--- src/rtl/fifo_write_arbiter.sv ---
// Round-robin arbiter sharing the async FIFO write port among NREQ producers.
// Grants one requester for up to BURST_MAX words and throttles on almost-full/full.
module fifo_write_arbiter #(
  parameter int NREQ      = 4,
  parameter int DSIZE     = 8,
  parameter int BURST_MAX = 4,
  localparam int GW       = $clog2(NREQ),
  localparam int BW       = $clog2(BURST_MAX) + 1
) (
  input  logic                  wclk,
  input  logic                  wrst_n,
  input  logic [NREQ-1:0]       req_valid,
  input  logic [NREQ*DSIZE-1:0] req_data,
  output logic [NREQ-1:0]       req_ready,
  input  logic                  wfull,
  input  logic                  walmost_full,
  output logic                  winc,
  output logic [DSIZE-1:0]      wdata,
  output logic [GW-1:0]         grant_id,
  output logic                  busy,
  output logic                  overflow_err,
  output logic [15:0]           word_cnt
);

  typedef enum logic [1:0] {IDLE, GRANT, STALL} state_e;

  state_e             state_q, state_d;
  logic [GW-1:0]      last_grant_q, last_grant_d;
  logic [GW-1:0]      grant_id_q, grant_id_d;
  logic [BW-1:0]      burst_cnt_q, burst_cnt_d;
  logic               winc_q, winc_d;
  logic [DSIZE-1:0]   wdata_q, wdata_d;
  logic               overflow_err_q, overflow_err_d;
  logic [15:0]        word_cnt_q, word_cnt_d;

  logic               throttled;
  logic [DSIZE-1:0]   cur_data;
  logic               pick_found;
  logic [GW-1:0]      pick_id;

  assign throttled = walmost_full || wfull;

  // Search starts just after the last served requester so nobody starves.
  always_comb begin
    pick_found = 1'b0;
    pick_id    = '0;
    for (int i = 1; i <= NREQ; i++) begin
      logic [GW-1:0] cand;
      cand = GW'((int'(last_grant_q) + i) % NREQ);
      if (!pick_found && req_valid[cand]) begin
        pick_found = 1'b1;
        pick_id    = cand;
      end
    end
  end

  always_comb begin
    cur_data = '0;
    for (int i = 0; i < NREQ; i++) begin
      if (grant_id_q == GW'(i)) cur_data = req_data[i*DSIZE +: DSIZE];
    end
  end

  always_comb begin
    state_d        = state_q;
    last_grant_d   = last_grant_q;
    grant_id_d     = grant_id_q;
    burst_cnt_d    = burst_cnt_q;
    winc_d         = 1'b0;
    wdata_d        = wdata_q;
    word_cnt_d     = word_cnt_q;
    overflow_err_d = overflow_err_q | (winc_q & wfull);
    req_ready      = '0;

    case (state_q)
      IDLE: begin
        if (pick_found) begin
          grant_id_d  = pick_id;
          burst_cnt_d = '0;
          state_d     = GRANT;
        end
      end
      GRANT: begin
        // Ready is suppressed during reset so no handshake completes on a reset edge.
        if (wrst_n) req_ready[grant_id_q] = !throttled;
        if (!req_valid[grant_id_q]) begin
          last_grant_d = grant_id_q;
          state_d      = IDLE;
        end else if (throttled) begin
          state_d = STALL;
        end else begin
          winc_d      = 1'b1;
          wdata_d     = cur_data;
          burst_cnt_d = burst_cnt_q + 1'b1;
          word_cnt_d  = word_cnt_q + 16'd1;
          if (burst_cnt_q == BW'(BURST_MAX - 1)) begin
            last_grant_d = grant_id_q;
            state_d      = IDLE;
          end
        end
      end
      STALL: begin
        if (!throttled) state_d = GRANT;
      end
      default: state_d = IDLE;
    endcase
  end

  always_ff @(posedge wclk) begin
    if (!wrst_n) begin
      state_q        <= IDLE;
      last_grant_q   <= GW'(NREQ - 1);
      grant_id_q     <= '0;
      burst_cnt_q    <= '0;
      winc_q         <= 1'b0;
      wdata_q        <= '0;
      overflow_err_q <= 1'b0;
      word_cnt_q     <= '0;
    end else begin
      state_q        <= state_d;
      last_grant_q   <= last_grant_d;
      grant_id_q     <= grant_id_d;
      burst_cnt_q    <= burst_cnt_d;
      winc_q         <= winc_d;
      wdata_q        <= wdata_d;
      overflow_err_q <= overflow_err_d;
      word_cnt_q     <= word_cnt_d;
    end
  end

  assign winc         = winc_q;
  assign wdata        = wdata_q;
  assign grant_id     = grant_id_q;
  assign busy         = (state_q != IDLE);
  assign overflow_err = overflow_err_q;
  assign word_cnt     = word_cnt_q;

endmodule

--- config.mk ---
export PLATFORM = asap7
export DESIGN_NAME = fifo_write_arbiter
export DESIGN_NICKNAME = d
export VERILOG_FILES = /design/src/rtl/fifo_write_arbiter.sv
export SDC_FILE = /design/constraint.sdc
export NUM_CORES = 1
export LEC_CHECK = 0
export ABC_AREA = 1
export ABC_CLOCK_PERIOD_IN_PS = 620
export BUFFER_PORTS_ARGS = -buffer_cell BUFx4_ASAP7_75t_R
export CAP_MARGIN = 20
export CORE_MARGIN = 1
export CORE_UTILIZATION = 55
export CORNER = TC
export DETAILED_ROUTE_END_ITERATION = 10
export GPL_ROUTABILITY_DRIVEN = 0
export GPL_TIMING_DRIVEN = 0
export PLACE_DENSITY = 0.85
export SYNTH_ARGS = -nofsm -noshare
export SYNTH_HDL_FRONTEND = slang
export SYNTH_SLANG_ARGS = --single-unit
--- constraint.sdc ---
# times in ps, capacitances in fF
create_clock -name wclk -period 620 [get_ports wclk]
set_clock_uncertainty 10 [all_clocks]
set_input_delay 155 -clock wclk [delete_from_list [all_inputs] [get_ports wclk]]
set_output_delay 155 -clock wclk [all_outputs]
set_load 1 [all_outputs]
# Yosys cells after proc, flatten, opt, wreduce, memory -nomap -nowiden

Index checks and enable logic that the tools add are counted.

Add/sub/neg operators: 6
Order comparisons: 6
Bitwise operators: 4
Reduce and logical (&&, ||, !) cells: 19
Muxes and demuxes: 40
Eq/ne operators: 13

Operators by type and width:

| operator              | count |
|---|---|
| $mux 8                | 4 |
| $mux 2                | 12 |
| $add 16x1->16 const B | 1 |
| $lt 2x3->1 const B    | 5 |
| $reduce_and 3->1      | 4 |
| $mux 1                | 11 |
| $bmux 1 s2            | 5 |
| $ne 2x2->1 const B    | 5 |
| $mux 3                | 3 |
| $mux 4                | 2 |
| $eq 2x2->1 const B    | 3 |
| $pmux 2 s3            | 1 |
| $pmux 3 s2            | 1 |
| $add 2x1->2 const B   | 2 |
| $add 2x2->2 const B   | 2 |
| $and 4x4->4           | 1 |
| $eq 2x1->1 const B    | 2 |
| $logic_and 1x1->1     | 4 |
| $logic_not 1->1       | 4 |
| $logic_not 2->1       | 2 |
| $ne 4x4->1 const B    | 1 |
| $reduce_and 4->1      | 1 |
| $reduce_bool 2->1     | 2 |
| $add 3x1->3 const B   | 1 |
| 9 further kinds       | 9 |

Register bits: 35
Input bits: 40
Logic and storage cells: 96

# Logic depth before layout (Yosys ltp)

Gate-level depths: netlist of the first run.

Depth in word-level cells: 15
Mapped depth: 10

# Worst setup path before layout of the first run

OpenSTA, ideal clock, no wires.

Path type: input port to output port
Start point: in wrst_n
End point: out req_ready[0]
Stages: 3
Setup slack: 209.3 ps
Path buffers: 2
Arrival time: 245.7 ps
Path through: BUFx2 -> BUFx2 -> AND3x1

Longest elaborated chain between the ends: 2

Ends and longest elaborated chain:

| what        | RTL line | source |
|---|---|---|
| from (decl) | 11       | `input logic wrst_n,` |
| $mux 4      | 85       | `if (wrst_n) req_ready[grant_id_q] = !throttled;` |
| $mux 4      | 75       | `case (state_q)` |
| to (decl)   | 14       | `output logic [NREQ-1:0] req_ready,` |

Every way passes these cells.

# Worst setup path after layout of the first run

Start point: in wfull
End point: out req_ready[1]

Longest elaborated chain between the ends: 5

Ends and longest elaborated chain:

| what                         | RTL line | source |
|---|---|---|
| from (decl)                  | 15       | `input logic wfull,` |
| $logic_or 1x1->1             | 41       | `assign throttled = walmost_full \|\| wfull;` |
| $logic_not 1->1              | --       |  |
| $and 4x4->4 (no source line) | --       |  |
| $mux 4                       | 85       |  |
| $mux 4                       | 75       |  |

Every way passes these cells.

==> results of run 1 <==
[per-layer routing]
layer | vias to the layer above | global-route usage (%) | wire (um)
M7 | - | 0 | 0
M6 | 0 | 0 | 0
M5 | 0 | 3.72 | 51
M4 | 60 | 2.43 | 68
M3 | 156 | 17.5 | 346
M2 | 1471 | 20.6 | 272
M1 | 1163 | - | -
[cell families after synthesis]
logic type / Yosys count / share of synthesized area [%]
AND/OR/NAND/NOR: 123 / 31.8
AO/OA/AOI/OAI: 84 / 26.6
buffers and inverters: 63 / 9.80
flip-flops: 35 / 28.2
XOR/XNOR: 8 / 3.55
[state kept, by name, summed over array words and instances, names as in the netlist]
register,flops
word_cnt,16
burst_cnt_q,3
wdata,8
overflow_err,1
winc,1
state_q,2
grant_id,2
last_grant_q,2
[cell usage after synthesis, types with 4 or more instances]
cell type              n
AND2x2_ASAP7_75t_R    11
AO21x1_ASAP7_75t_R    15
NAND2x1_ASAP7_75t_R   47
AO22x2_ASAP7_75t_R     8
NOR2x2_ASAP7_75t_R     5
INVx1_ASAP7_75t_R     50
BUFx2_ASAP7_75t_R      4
DFFHQNx1_ASAP7_75t_R  35
AOI21x1_ASAP7_75t_R   22
OA21x2_ASAP7_75t_R    12
AO22x1_ASAP7_75t_R     8
OR3x1_ASAP7_75t_R     11
OAI21x1_ASAP7_75t_R   16
AND3x1_ASAP7_75t_R    10
XOR2x2_ASAP7_75t_R     7
NOR2x1_ASAP7_75t_R    29
[layout make-up]
type | instances | area share, %
sequential | 35 | 22.1
clock buffer | 8 | 2.34
timing repair buffer | 71 | 15.7
buffer | 9 | 2.34
tap | 58 | 3.66
inverter | 54 | 5.34
multi-input combinational | 215 | 48.5
[path summary, 6_finish.rpt]
path                                  from  cells past startpoint                        to
hold reg to reg   word_cnt[9]$_SDFFE_PN0P_                      1  word_cnt[9]$_SDFFE_PN0P_
hold / removal    word_cnt[9]$_SDFFE_PN0P_                      1  word_cnt[9]$_SDFFE_PN0P_
setup / recovery                     wfull                      5              req_ready[1]
setup reg to reg  grant_id[1]$_SDFFE_PN0P_                      7  word_cnt[4]$_SDFFE_PN0P_
[per-stage QoR]
stage / hold WS (ps) / utilization, % / instances
floorplan: 41.4 / - / 313
global placement: 43.1 / 71.6 / 442
detailed placement: 43.6 / 71.6 / 442
CTS: 42.1 / 73.3 / 450
global route: 43.0 / 73.3 / 450
finish: 41.7 / 73.3 / 450
[report_power, final]
part           switching [mW]  internal, mW  leakage (nW)  total (mW)
clock network          0.0233        0.0325          1.43      0.0558
logic                  0.0664        0.0554          35.9       0.122
registers             0.00573        0.0743          7.69      0.0800
total                  0.0955         0.162          45.0       0.258
==> implementation parameters, run 1 <==
Parameter                              Value

Status
  Result of the run ... finished clean

Power
  Total power of the final layout ... 0.258 mW
  Maximum resistive drop on vdd ... 2290 uV
  Leakage dissipation ... 45.0 nW
  Total power density per cell area ... 5580 mW/mm2

Clock network
  Post-CTS sizing ... 0
  Total number of clock tree sinks ... 35
  Post-CTS Hold Buffers ... 0
  Clock tree root driver cell ... BUFx2_ASAP7_75t_R
  Clock-pin slew reported for the worst setup and hold paths after clock tree synthesis ... 38 ps
  Maximum number of buffers from clock root to sink ... 2
  TritonCTS clock tree ... built
  Post-CTS setup repair buffer count ... 0
  CTS H-tree depth ... 2
  CTS Buf Count ... 5
  Clock Latency Late Sink ... 54 ps

Place
  HPWL after detailed placement ... 602 um
  Count of input and output buffers ... 71
  Place WS ... 169 ps
  Cell area reported after detailed placement ... 45.1 um2

Yosys
  Share of Yosys cell area claimed by the top area cell type ... 28.2%
  Cell types occupying the most area after synthesis ... DFFHQNx1_ASAP7_75t_R 28%, NAND2x1_ASAP7_75t_R 11%, AOI21x1_ASAP7_75t_R 7.1%
  Post-synthesis register bit count ... 35
  Number of instances in the synthesized netlist ... 313
  Number of library cell types mapped by synthesis ... 31
  Cell type with the highest aggregate area in the netlist ... DFFHQNx1_ASAP7_75t_R
  Share of async-settable or async-resettable flops after synthesis ... 0%
  Mapped Area ... 36.1 um2
  Sequential fraction of the synthesis area ... 28.2%
  Count of synthesis-stage warnings from yosys ... 1
  Commonest register cell after synthesis ... DFFHQNx1_ASAP7_75t_R
  Avg Synthesized Cell Area ... 0.115 um2
  Net count after synthesis ... 353

Global route
  First-pass GRT wire length ... 1180 um
  Pin count of the biggest net entering global routing ... 12
  Remaining global-route overflow ... 0
  Total global routing track utilization ... 9.06%
  Via count of the first global-routing pass ... 2,658

Final layout
  Area of the multi-input gates ... 22.4 um2
  Most frequent standard cell in the layout excluding fill and tap cells ... BUFx4_ASAP7_75t_R
  Fraction of layout instances using a drive strength above 1 ... 36.0%
  Area growth, synth to finish ... 27.7%
  Final layout net count ... 431
  Cell area after layout ... 46.2 um2
  Sequential Area ... 10.2 um2
  ANT cells ... 0
  Commonest non-fill, non-tap cells in the layout ... 71 x BUFx4_ASAP7_75t_R, 50 x INVx1_ASAP7_75t_R, 47 x NAND2x1_ASAP7_75t_R
  Fill cell instance count of the final layout ... 346

Worst setup path
  Sort of element at the start of the critical path ... primary input
  Required @ worst endpoint ... 455 ps
  Reg-to-reg setup timing slack ... 301 ps
  Slowest stage cell on the critical path ... AND2x2_ASAP7_75t_R
  Dominant cell type by count on the critical path ... BUFx4_ASAP7_75t_R
  Critical Setup Path Class ... in2out
  Crit path buf inv count ... 2
  Biggest fanout along the worst timing path ... 7
  Data arrival time at the worst-slack endpoint ... 288 ps
  Critical path endpoint category ... primary output
  Crit path largest cell delay ... 35 ps
  Top cell family by delay on the critical path ... simple AND/OR/NAND/NOR gates
  Cell chain of the critical path ... BUFx4, NOR2x1, AND2x2, AND3x1, BUFx4

Drt
  1st-iter DRT viols ... 29
  Total Wirelength ... 738 um
  Final routed DRC violation total ... 0
  Number of search-and-repair iterations in the first detailed-routing pass ... 2
  Routed Antenna Nets ... 0
  Number of vias per cell after detailed routing ... 6.33
  Overall via count from detail_route ... 2,850
  Average wire length per cell after detail routing ... 1.64 um

Floorplanning
  Overall die area ... 102 um2
  Row count ... 29
  Starting density of the core ... 57.4%
  Boundary Pins ... 73
  Die span in x ... 10.1 um
  Die height ... 10.1 um
  Area of the placeable core ... 63.0 um2

STA
  Number of failing hold endpoints at the final stage ... 0
  Peak clock frequency supported by timing ... 2.21 GHz
  Final clock period utilization by the worst path ... 73.1%
  Max transition margin ... 66.7%
  Fin. max-slew vios ... 0
  Final-layout setup total negative slack ... 0 ps
  Setup repair after global routing missed its margin ... no
  Setup Viol. Count Final ... 0
  Crit path setup slack, layout ... 167 ps
  Slew of the pin with the lowest slew margin ... 106 ps
  Final min period ... 453 ps

Min path
  Tightest Hold Check Type ... reg2reg

Job
  Max Cap Viol ... 0
(Power assumes the default switching activity.)
==> run 2: changes to the inputs <==
--- a/config.mk
+++ b/config.mk
@@ -6,16 +6,16 @@
 export NUM_CORES = 1
 export LEC_CHECK = 0
 export ABC_AREA = 1
-export ABC_CLOCK_PERIOD_IN_PS = 620
+export ABC_CLOCK_PERIOD_IN_PS = 460
 export BUFFER_PORTS_ARGS = -buffer_cell BUFx4_ASAP7_75t_R
 export CAP_MARGIN = 20
 export CORE_MARGIN = 1
-export CORE_UTILIZATION = 55
+export CORE_UTILIZATION = 54
 export CORNER = TC
 export DETAILED_ROUTE_END_ITERATION = 10
 export GPL_ROUTABILITY_DRIVEN = 0
 export GPL_TIMING_DRIVEN = 0
-export PLACE_DENSITY = 0.85
+export PLACE_DENSITY = 0.84
 export SYNTH_ARGS = -nofsm -noshare
 export SYNTH_HDL_FRONTEND = slang
 export SYNTH_SLANG_ARGS = --single-unit
==> constraint.sdc (replaced) <==
# times in ps, capacitances in fF
create_clock -name wclk -period 460 [get_ports wclk]
set_clock_uncertainty 10 [all_clocks]
set_input_delay 115 -clock wclk [delete_from_list [all_inputs] [get_ports wclk]]
set_output_delay 115 -clock wclk [all_outputs]
set_load 1 [all_outputs]
==> run 2 against run 1 <==
Flip-flop and latch count is the same. Wire length is 2.3% lower. Core utilization fell by 3.3 points. Register-to-register slack worse by 160 ps. Clock-buffer cell count unchanged. Combinational power up 34%. Critical path depth unchanged. First-iteration DRC count up 110%. Clock power rose by 36%. Design area rose by 0.13%. Sequential share of layout area about the same.
==> implementation parameters, run 2 (synthesis results as in run 1) <==
Parameter                              Value

Power
  Total power of the final layout ... 0.347 mW
  Leakage dissipation ... 45.0 nW
  Total power density per cell area ... 7510 mW/mm2
  Maximum resistive drop on vdd ... 2700 uV

STA
  Setup repair after global routing missed its margin ... no
  Max transition margin ... 68.2%
  Fin. max-slew vios ... 0
  Number of failing hold endpoints at the final stage ... 0
  Final clock period utilization by the worst path ... 86.2%
  Setup Viol. Count Final ... 0
  Peak clock frequency supported by timing ... 2.52 GHz
  Min Hold Slack ... 42.1 ps
  Final-layout setup total negative slack ... 0 ps
  Final min period ... 396 ps
  Slew of the pin with the lowest slew margin ... 102 ps
  Crit path setup slack, layout ... 63.5 ps

Min path
  Tightest Hold Check Type ... reg2reg

Clock network
  CTS H-tree depth ... 2
  TritonCTS clock tree ... built
  Clock tree root driver cell ... BUFx2_ASAP7_75t_R
  CTS Buf Count ... 5
  Maximum number of buffers from clock root to sink ... 2
  Clock Latency Late Sink ... 53 ps
  Total number of clock tree sinks ... 35
  Post-CTS sizing ... 0
  Post-CTS Hold Buffers ... 0
  Post-CTS setup repair buffer count ... 0
  Clock-pin slew reported for the worst setup and hold paths after clock tree synthesis ... 37 ps

Floorplanning
  Overall die area ... 104 um2
  Area of the placeable core ... 66.0 um2
  Die span in x ... 10.2 um
  Die height ... 10.2 um
  Boundary Pins ... 73
  Row count ... 30
  Starting density of the core ... 54.7%

Final layout
  Util after Layout ... 70.0%
  Area growth, synth to finish ... 27.9%
  Fill cell instance count of the final layout ... 372
  Max FFs per register ... 16
  ANT cells ... 0
  Cell area after layout ... 46.2 um2
  Most frequent standard cell in the layout excluding fill and tap cells ... BUFx4_ASAP7_75t_R
  Commonest non-fill, non-tap cells in the layout ... 71 x BUFx4_ASAP7_75t_R, 50 x INVx1_ASAP7_75t_R, 47 x NAND2x1_ASAP7_75t_R
  Finished Layout Cells ... 452
  Final layout net count ... 431
  Fraction of layout instances using a drive strength above 1 ... 36.0%

Drt
  Number of vias per cell after detailed routing ... 6.16
  Number of search-and-repair iterations in the first detailed-routing pass ... 3
  Routed Antenna Nets ... 0
  Average wire length per cell after detail routing ... 1.60 um
  Final routed DRC violation total ... 0
  1st-iter DRT viols ... 60
  Overall via count from detail_route ... 2,785
  Total Wirelength ... 721 um

Place
  Count of placed standard cells including taps ... 444
  Place WS ... 89.4 ps
  Count of input and output buffers ... 71
  Cell area reported after detailed placement ... 45.1 um2
  HPWL after detailed placement ... 591 um

Worst setup path
  Critical path endpoint category ... primary output
  Data arrival time at the worst-slack endpoint ... 271 ps
  Biggest fanout along the worst timing path ... 10
  Sort of element at the start of the critical path ... flip-flop
  Critical Setup Path Class ... reg2out
  Required @ worst endpoint ... 335 ps

Global route
  Pin count of the biggest net entering global routing ... 12
  First-pass GRT wire length ... 1160 um
  Remaining global-route overflow ... 0
  Total global routing track utilization ... 8.80%
  Via count of the first global-routing pass ... 2,686

Job
  Max Cap Viol ... 0

Status
  Result of the run ... finished clean
run 2: cell counts in the layout (fill, tap and decap cells not counted):
Identical to the previous run, type by type.
run 2: per-layer routing:
metal	up-vias	GRT usage, %	routed length, um	share of wire [%]
M7	-	0	0	0
M6	0	0	0	0
M5	2	3.69	57	7.9
M4	64	2.54	59	8.2
M3	146	17.3	334	46
M2	1410	19.4	270	37
M1	1163	-	-	-
run 2: final timing paths:
path	startpoint	to	slack (ps)	cells past startpoint
setup reg to reg	grant_id[1]$_SDFFE_PN0P_	word_cnt[4]$_SDFFE_PN0P_	143	7
setup / recovery	grant_id[0]$_SDFFE_PN0P_	req_ready[3]	64	5
hold / removal	word_cnt[9]$_SDFFE_PN0P_	word_cnt[9]$_SDFFE_PN0P_	42	1
hold reg to reg	word_cnt[9]$_SDFFE_PN0P_	word_cnt[9]$_SDFFE_PN0P_	42	1
run 2: power breakdown:
| group | internal (mW) | total, mW | switching, mW |
|---|---|---|---|
| sequential | 0.100 | 0.108 | 0.00751 |
| combinational | 0.0747 | 0.164 | 0.0889 |
| clock | 0.0437 | 0.0759 | 0.0321 |
run 2: critical path: stages (launching register included):
cell,delay [ps]
DFFHQNx1_ASAP7_75t_R,78
BUFx12f_ASAP7_75t_R,31
NOR2x2_ASAP7_75t_R,17
BUFx2_ASAP7_75t_R,39
AND3x1_ASAP7_75t_R,28
BUFx4_ASAP7_75t_R,24
run 2: layout make-up:
| class | count | area (um2) | share of cell area (%) |
|---|---|---|---|
| Multi-Input combinational cell | 215 | 22.4 | 48.5 |
| Sequential cell | 35 | 10.2 | 22.1 |
| Timing Repair Buffer | 71 | 7.25 | 15.7 |
| Inverter | 54 | 2.46 | 5.33 |
| Tap cell | 60 | 1.75 | 3.79 |
| Clock buffer | 8 | 1.08 | 2.33 |
| Buffer | 9 | 1.08 | 2.33 |
==> run 3: changes to the inputs <==
--- a/config.mk
+++ b/config.mk
@@ -9,6 +9,7 @@
 export ABC_CLOCK_PERIOD_IN_PS = 460
 export BUFFER_PORTS_ARGS = -buffer_cell BUFx4_ASAP7_75t_R
 export CAP_MARGIN = 20
+export CORE_ASPECT_RATIO = 1.4
 export CORE_MARGIN = 1
 export CORE_UTILIZATION = 54
 export CORNER = TC
==> run 3 against run 2 <==
Critical path depth stayed put. Combinational power is essentially flat. Sequential share of layout area hardly changed. Register-to-register slack gained 2 ps. Non-clock buffer count stayed put. First-iteration DRC count fell by 47%. Core utilization increased by 1.2 points.
==> implementation parameters, run 3 (synthesis results as in run 1) <==
Parameter                              Value

Worst setup path
  Sort of element at the start of the critical path ... flip-flop
  Reg-to-reg setup timing slack ... 145 ps
  Slowest stage cell on the critical path ... DFFHQNx1_ASAP7_75t_R
  Worst reg2reg path startpoint ... grant_id[1]$_SDFFE_PN0P_
  Cell chain of the critical path ... BUFx12f, NOR2x2, BUFx2, AND3x1, BUFx4
  Critical Setup Path Class ... reg2out
  FF-to-FF path depth ... 7
  Crit path largest cell delay ... 78 ps
  Required @ worst endpoint ... 335 ps
  R2r endpoint ... word_cnt[4]$_SDFFE_PN0P_
  Crit path launch ... grant_id[0]$_SDFFE_PN0P_
  Critical path endpoint category ... primary output
  Biggest fanout along the worst timing path ... 10
  Data arrival time at the worst-slack endpoint ... 273 ps
  Capture point of the worst path ... req_ready[3]

Job
  Max Cap Viol ... 0

Drt
  Overall via count from detail_route ... 2,829
  Total Wirelength ... 778 um
  Number of search-and-repair iterations in the first detailed-routing pass ... 3
  Number of vias per cell after detailed routing ... 6.14
  Final routed DRC violation total ... 0
  Routed Antenna Nets ... 0
  1st-iter DRT viols ... 32
  Average wire length per cell after detail routing ... 1.69 um

Clock network
  CTS H-tree depth ... 2
  Clock tree root driver cell ... BUFx2_ASAP7_75t_R
  Clock-pin slew reported for the worst setup and hold paths after clock tree synthesis ... 34 ps
  Post-CTS setup repair buffer count ... 0
  Post-CTS sizing ... 0
  Clock Latency Late Sink ... 53 ps
  CTS Buf Count ... 5
  TritonCTS clock tree ... built
  Post-CTS Hold Buffers ... 0
  Total number of clock tree sinks ... 35
  Maximum number of buffers from clock root to sink ... 2

Floorplanning
  Row count ... 35
  Boundary Pins ... 73
  Die height ... 11.7 um
  Area of the placeable core ... 64.8 um2
  Die span in x ... 8.91 um
  Starting density of the core ... 55.8%
  Overall die area ... 104 um2

STA
  Final clock period utilization by the worst path ... 86.5%
  Peak clock frequency supported by timing ... 2.51 GHz
  Setup Viol. Count Final ... 0
  Final min period ... 398 ps
  Fin. max-slew vios ... 0
  Number of failing hold endpoints at the final stage ... 0
  Setup repair after global routing missed its margin ... no
  Slew of the pin with the lowest slew margin ... 102 ps
  Final-layout setup total negative slack ... 0 ps
  Max transition margin ... 68.2%

Final layout
  Fill cell instance count of the final layout ... 371
  Area growth, synth to finish ... 27.6%
  Max FFs per register ... 16
  Area of the multi-input gates ... 22.4 um2
  Commonest non-fill, non-tap cells in the layout ... 71 x BUFx4_ASAP7_75t_R, 50 x INVx1_ASAP7_75t_R, 47 x NAND2x1_ASAP7_75t_R
  ANT cells ... 0
  Most frequent standard cell in the layout excluding fill and tap cells ... BUFx4_ASAP7_75t_R
  Fraction of layout instances using a drive strength above 1 ... 35.8%
  Cell area after layout ... 46.1 um2
  Sequential Area ... 10.2 um2
  Final layout net count ... 431
  Finished Layout Cells ... 461

Status
  Result of the run ... finished clean

Place
  HPWL after detailed placement ... 645 um
  Cell area reported after detailed placement ... 45.4 um2
  Count of input and output buffers ... 71
  Count of placed standard cells including taps ... 454

Power
  Power share of the combinational group ... 50.6%
  Share of total power in the clock network ... 16.6%
  Leakage dissipation ... 44.4 nW
  Part of the total power dissipated in sequential elements ... 32.8%
  Internal cell power ... 0.199 mW
  Total power of the final layout ... 0.329 mW
  Net switching power figure ... 0.129 mW
  Sw frac ... 39.4%
  Total power density per cell area ... 7120 mW/mm2
  Maximum resistive drop on vdd ... 1900 uV

Global route
  Total global routing track utilization ... 9.72%
  First-pass GRT wire length ... 1290 um
  Pin count of the biggest net entering global routing ... 11
  Via count of the first global-routing pass ... 2,948
  Remaining global-route overflow ... 0

Min path
  Tightest Hold Check Type ... reg2reg
-- run 3: cell count changes in the layout (fill, tap and decap cells not counted) --
| cell | change |
|---|---|
| BUFx2_ASAP7_75t_R | -1 |
| BUFx24_ASAP7_75t_R | -1 |
| BUFx4f_ASAP7_75t_R | +1 |
-- run 3: final cells by class --
type,count,area share (%)
tap,70,4.43
inverter,54,5.34
multi-input combinational,215,48.6
timing repair buffer,71,15.7
sequential,35,22.1
buffer,9,2.34
clock buffer,7,1.49
-- run 3: power by group through the flow --
stage,Sequential [mW],Combinational [mW],Clock [mW]
6_report,0.108,0.166,0.0546
3_3_place_gp,0.112,0.164,0
3_5_place_dp,0.112,0.166,0
2_1_floorplan,0.111,0.134,0
4_1_cts,0.108,0.167,0.0551
5_1_grt,0.108,0.175,0.0581
-- run 3: how the worst min path moves through the flow --
stage	startpoint	end	cells past startpoint
floorplan	word_cnt[9]$_SDFFE_PN0P_	word_cnt[9]$_SDFFE_PN0P_	1
global route	word_cnt[9]$_SDFFE_PN0P_	word_cnt[9]$_SDFFE_PN0P_	1
CTS	word_cnt[9]$_SDFFE_PN0P_	word_cnt[9]$_SDFFE_PN0P_	1
finish	word_cnt[9]$_SDFFE_PN0P_	word_cnt[9]$_SDFFE_PN0P_	1
global placement	word_cnt[9]$_SDFFE_PN0P_	word_cnt[9]$_SDFFE_PN0P_	1
detailed placement	word_cnt[9]$_SDFFE_PN0P_	word_cnt[9]$_SDFFE_PN0P_	1
-- run 3: through the flow --
step	utilization (%)	hold slack [ps]	setup slack, ps
after CTS	71.2	43.3	62.3
after global placement	70.1	42.8	90.1
after global routing	71.2	46.1	52.7
after floorplan	-	41.4	129
after detailed placement	70.1	44.4	89.2
final	71.2	42.7	61.9
-- run 3: worst max-delay path, delay by kind of cell, from the launching register on --
kind,cells,cell delay (ps)
AND/OR/NAND/NOR,2,45
buffers and inverters,3,94
flip-flops,1,78
-- run 3: routing by layer --
| layer | GRT usage (%) | wire length [um] |
|---|---|---|
| M6 | 0 | 0 |
| M3 | 22.0 | 414 |
| M5 | 4.29 | 56 |
| M4 | 2.95 | 56 |
| M2 | 17.6 | 250 |
| M7 | 0 | 0 |
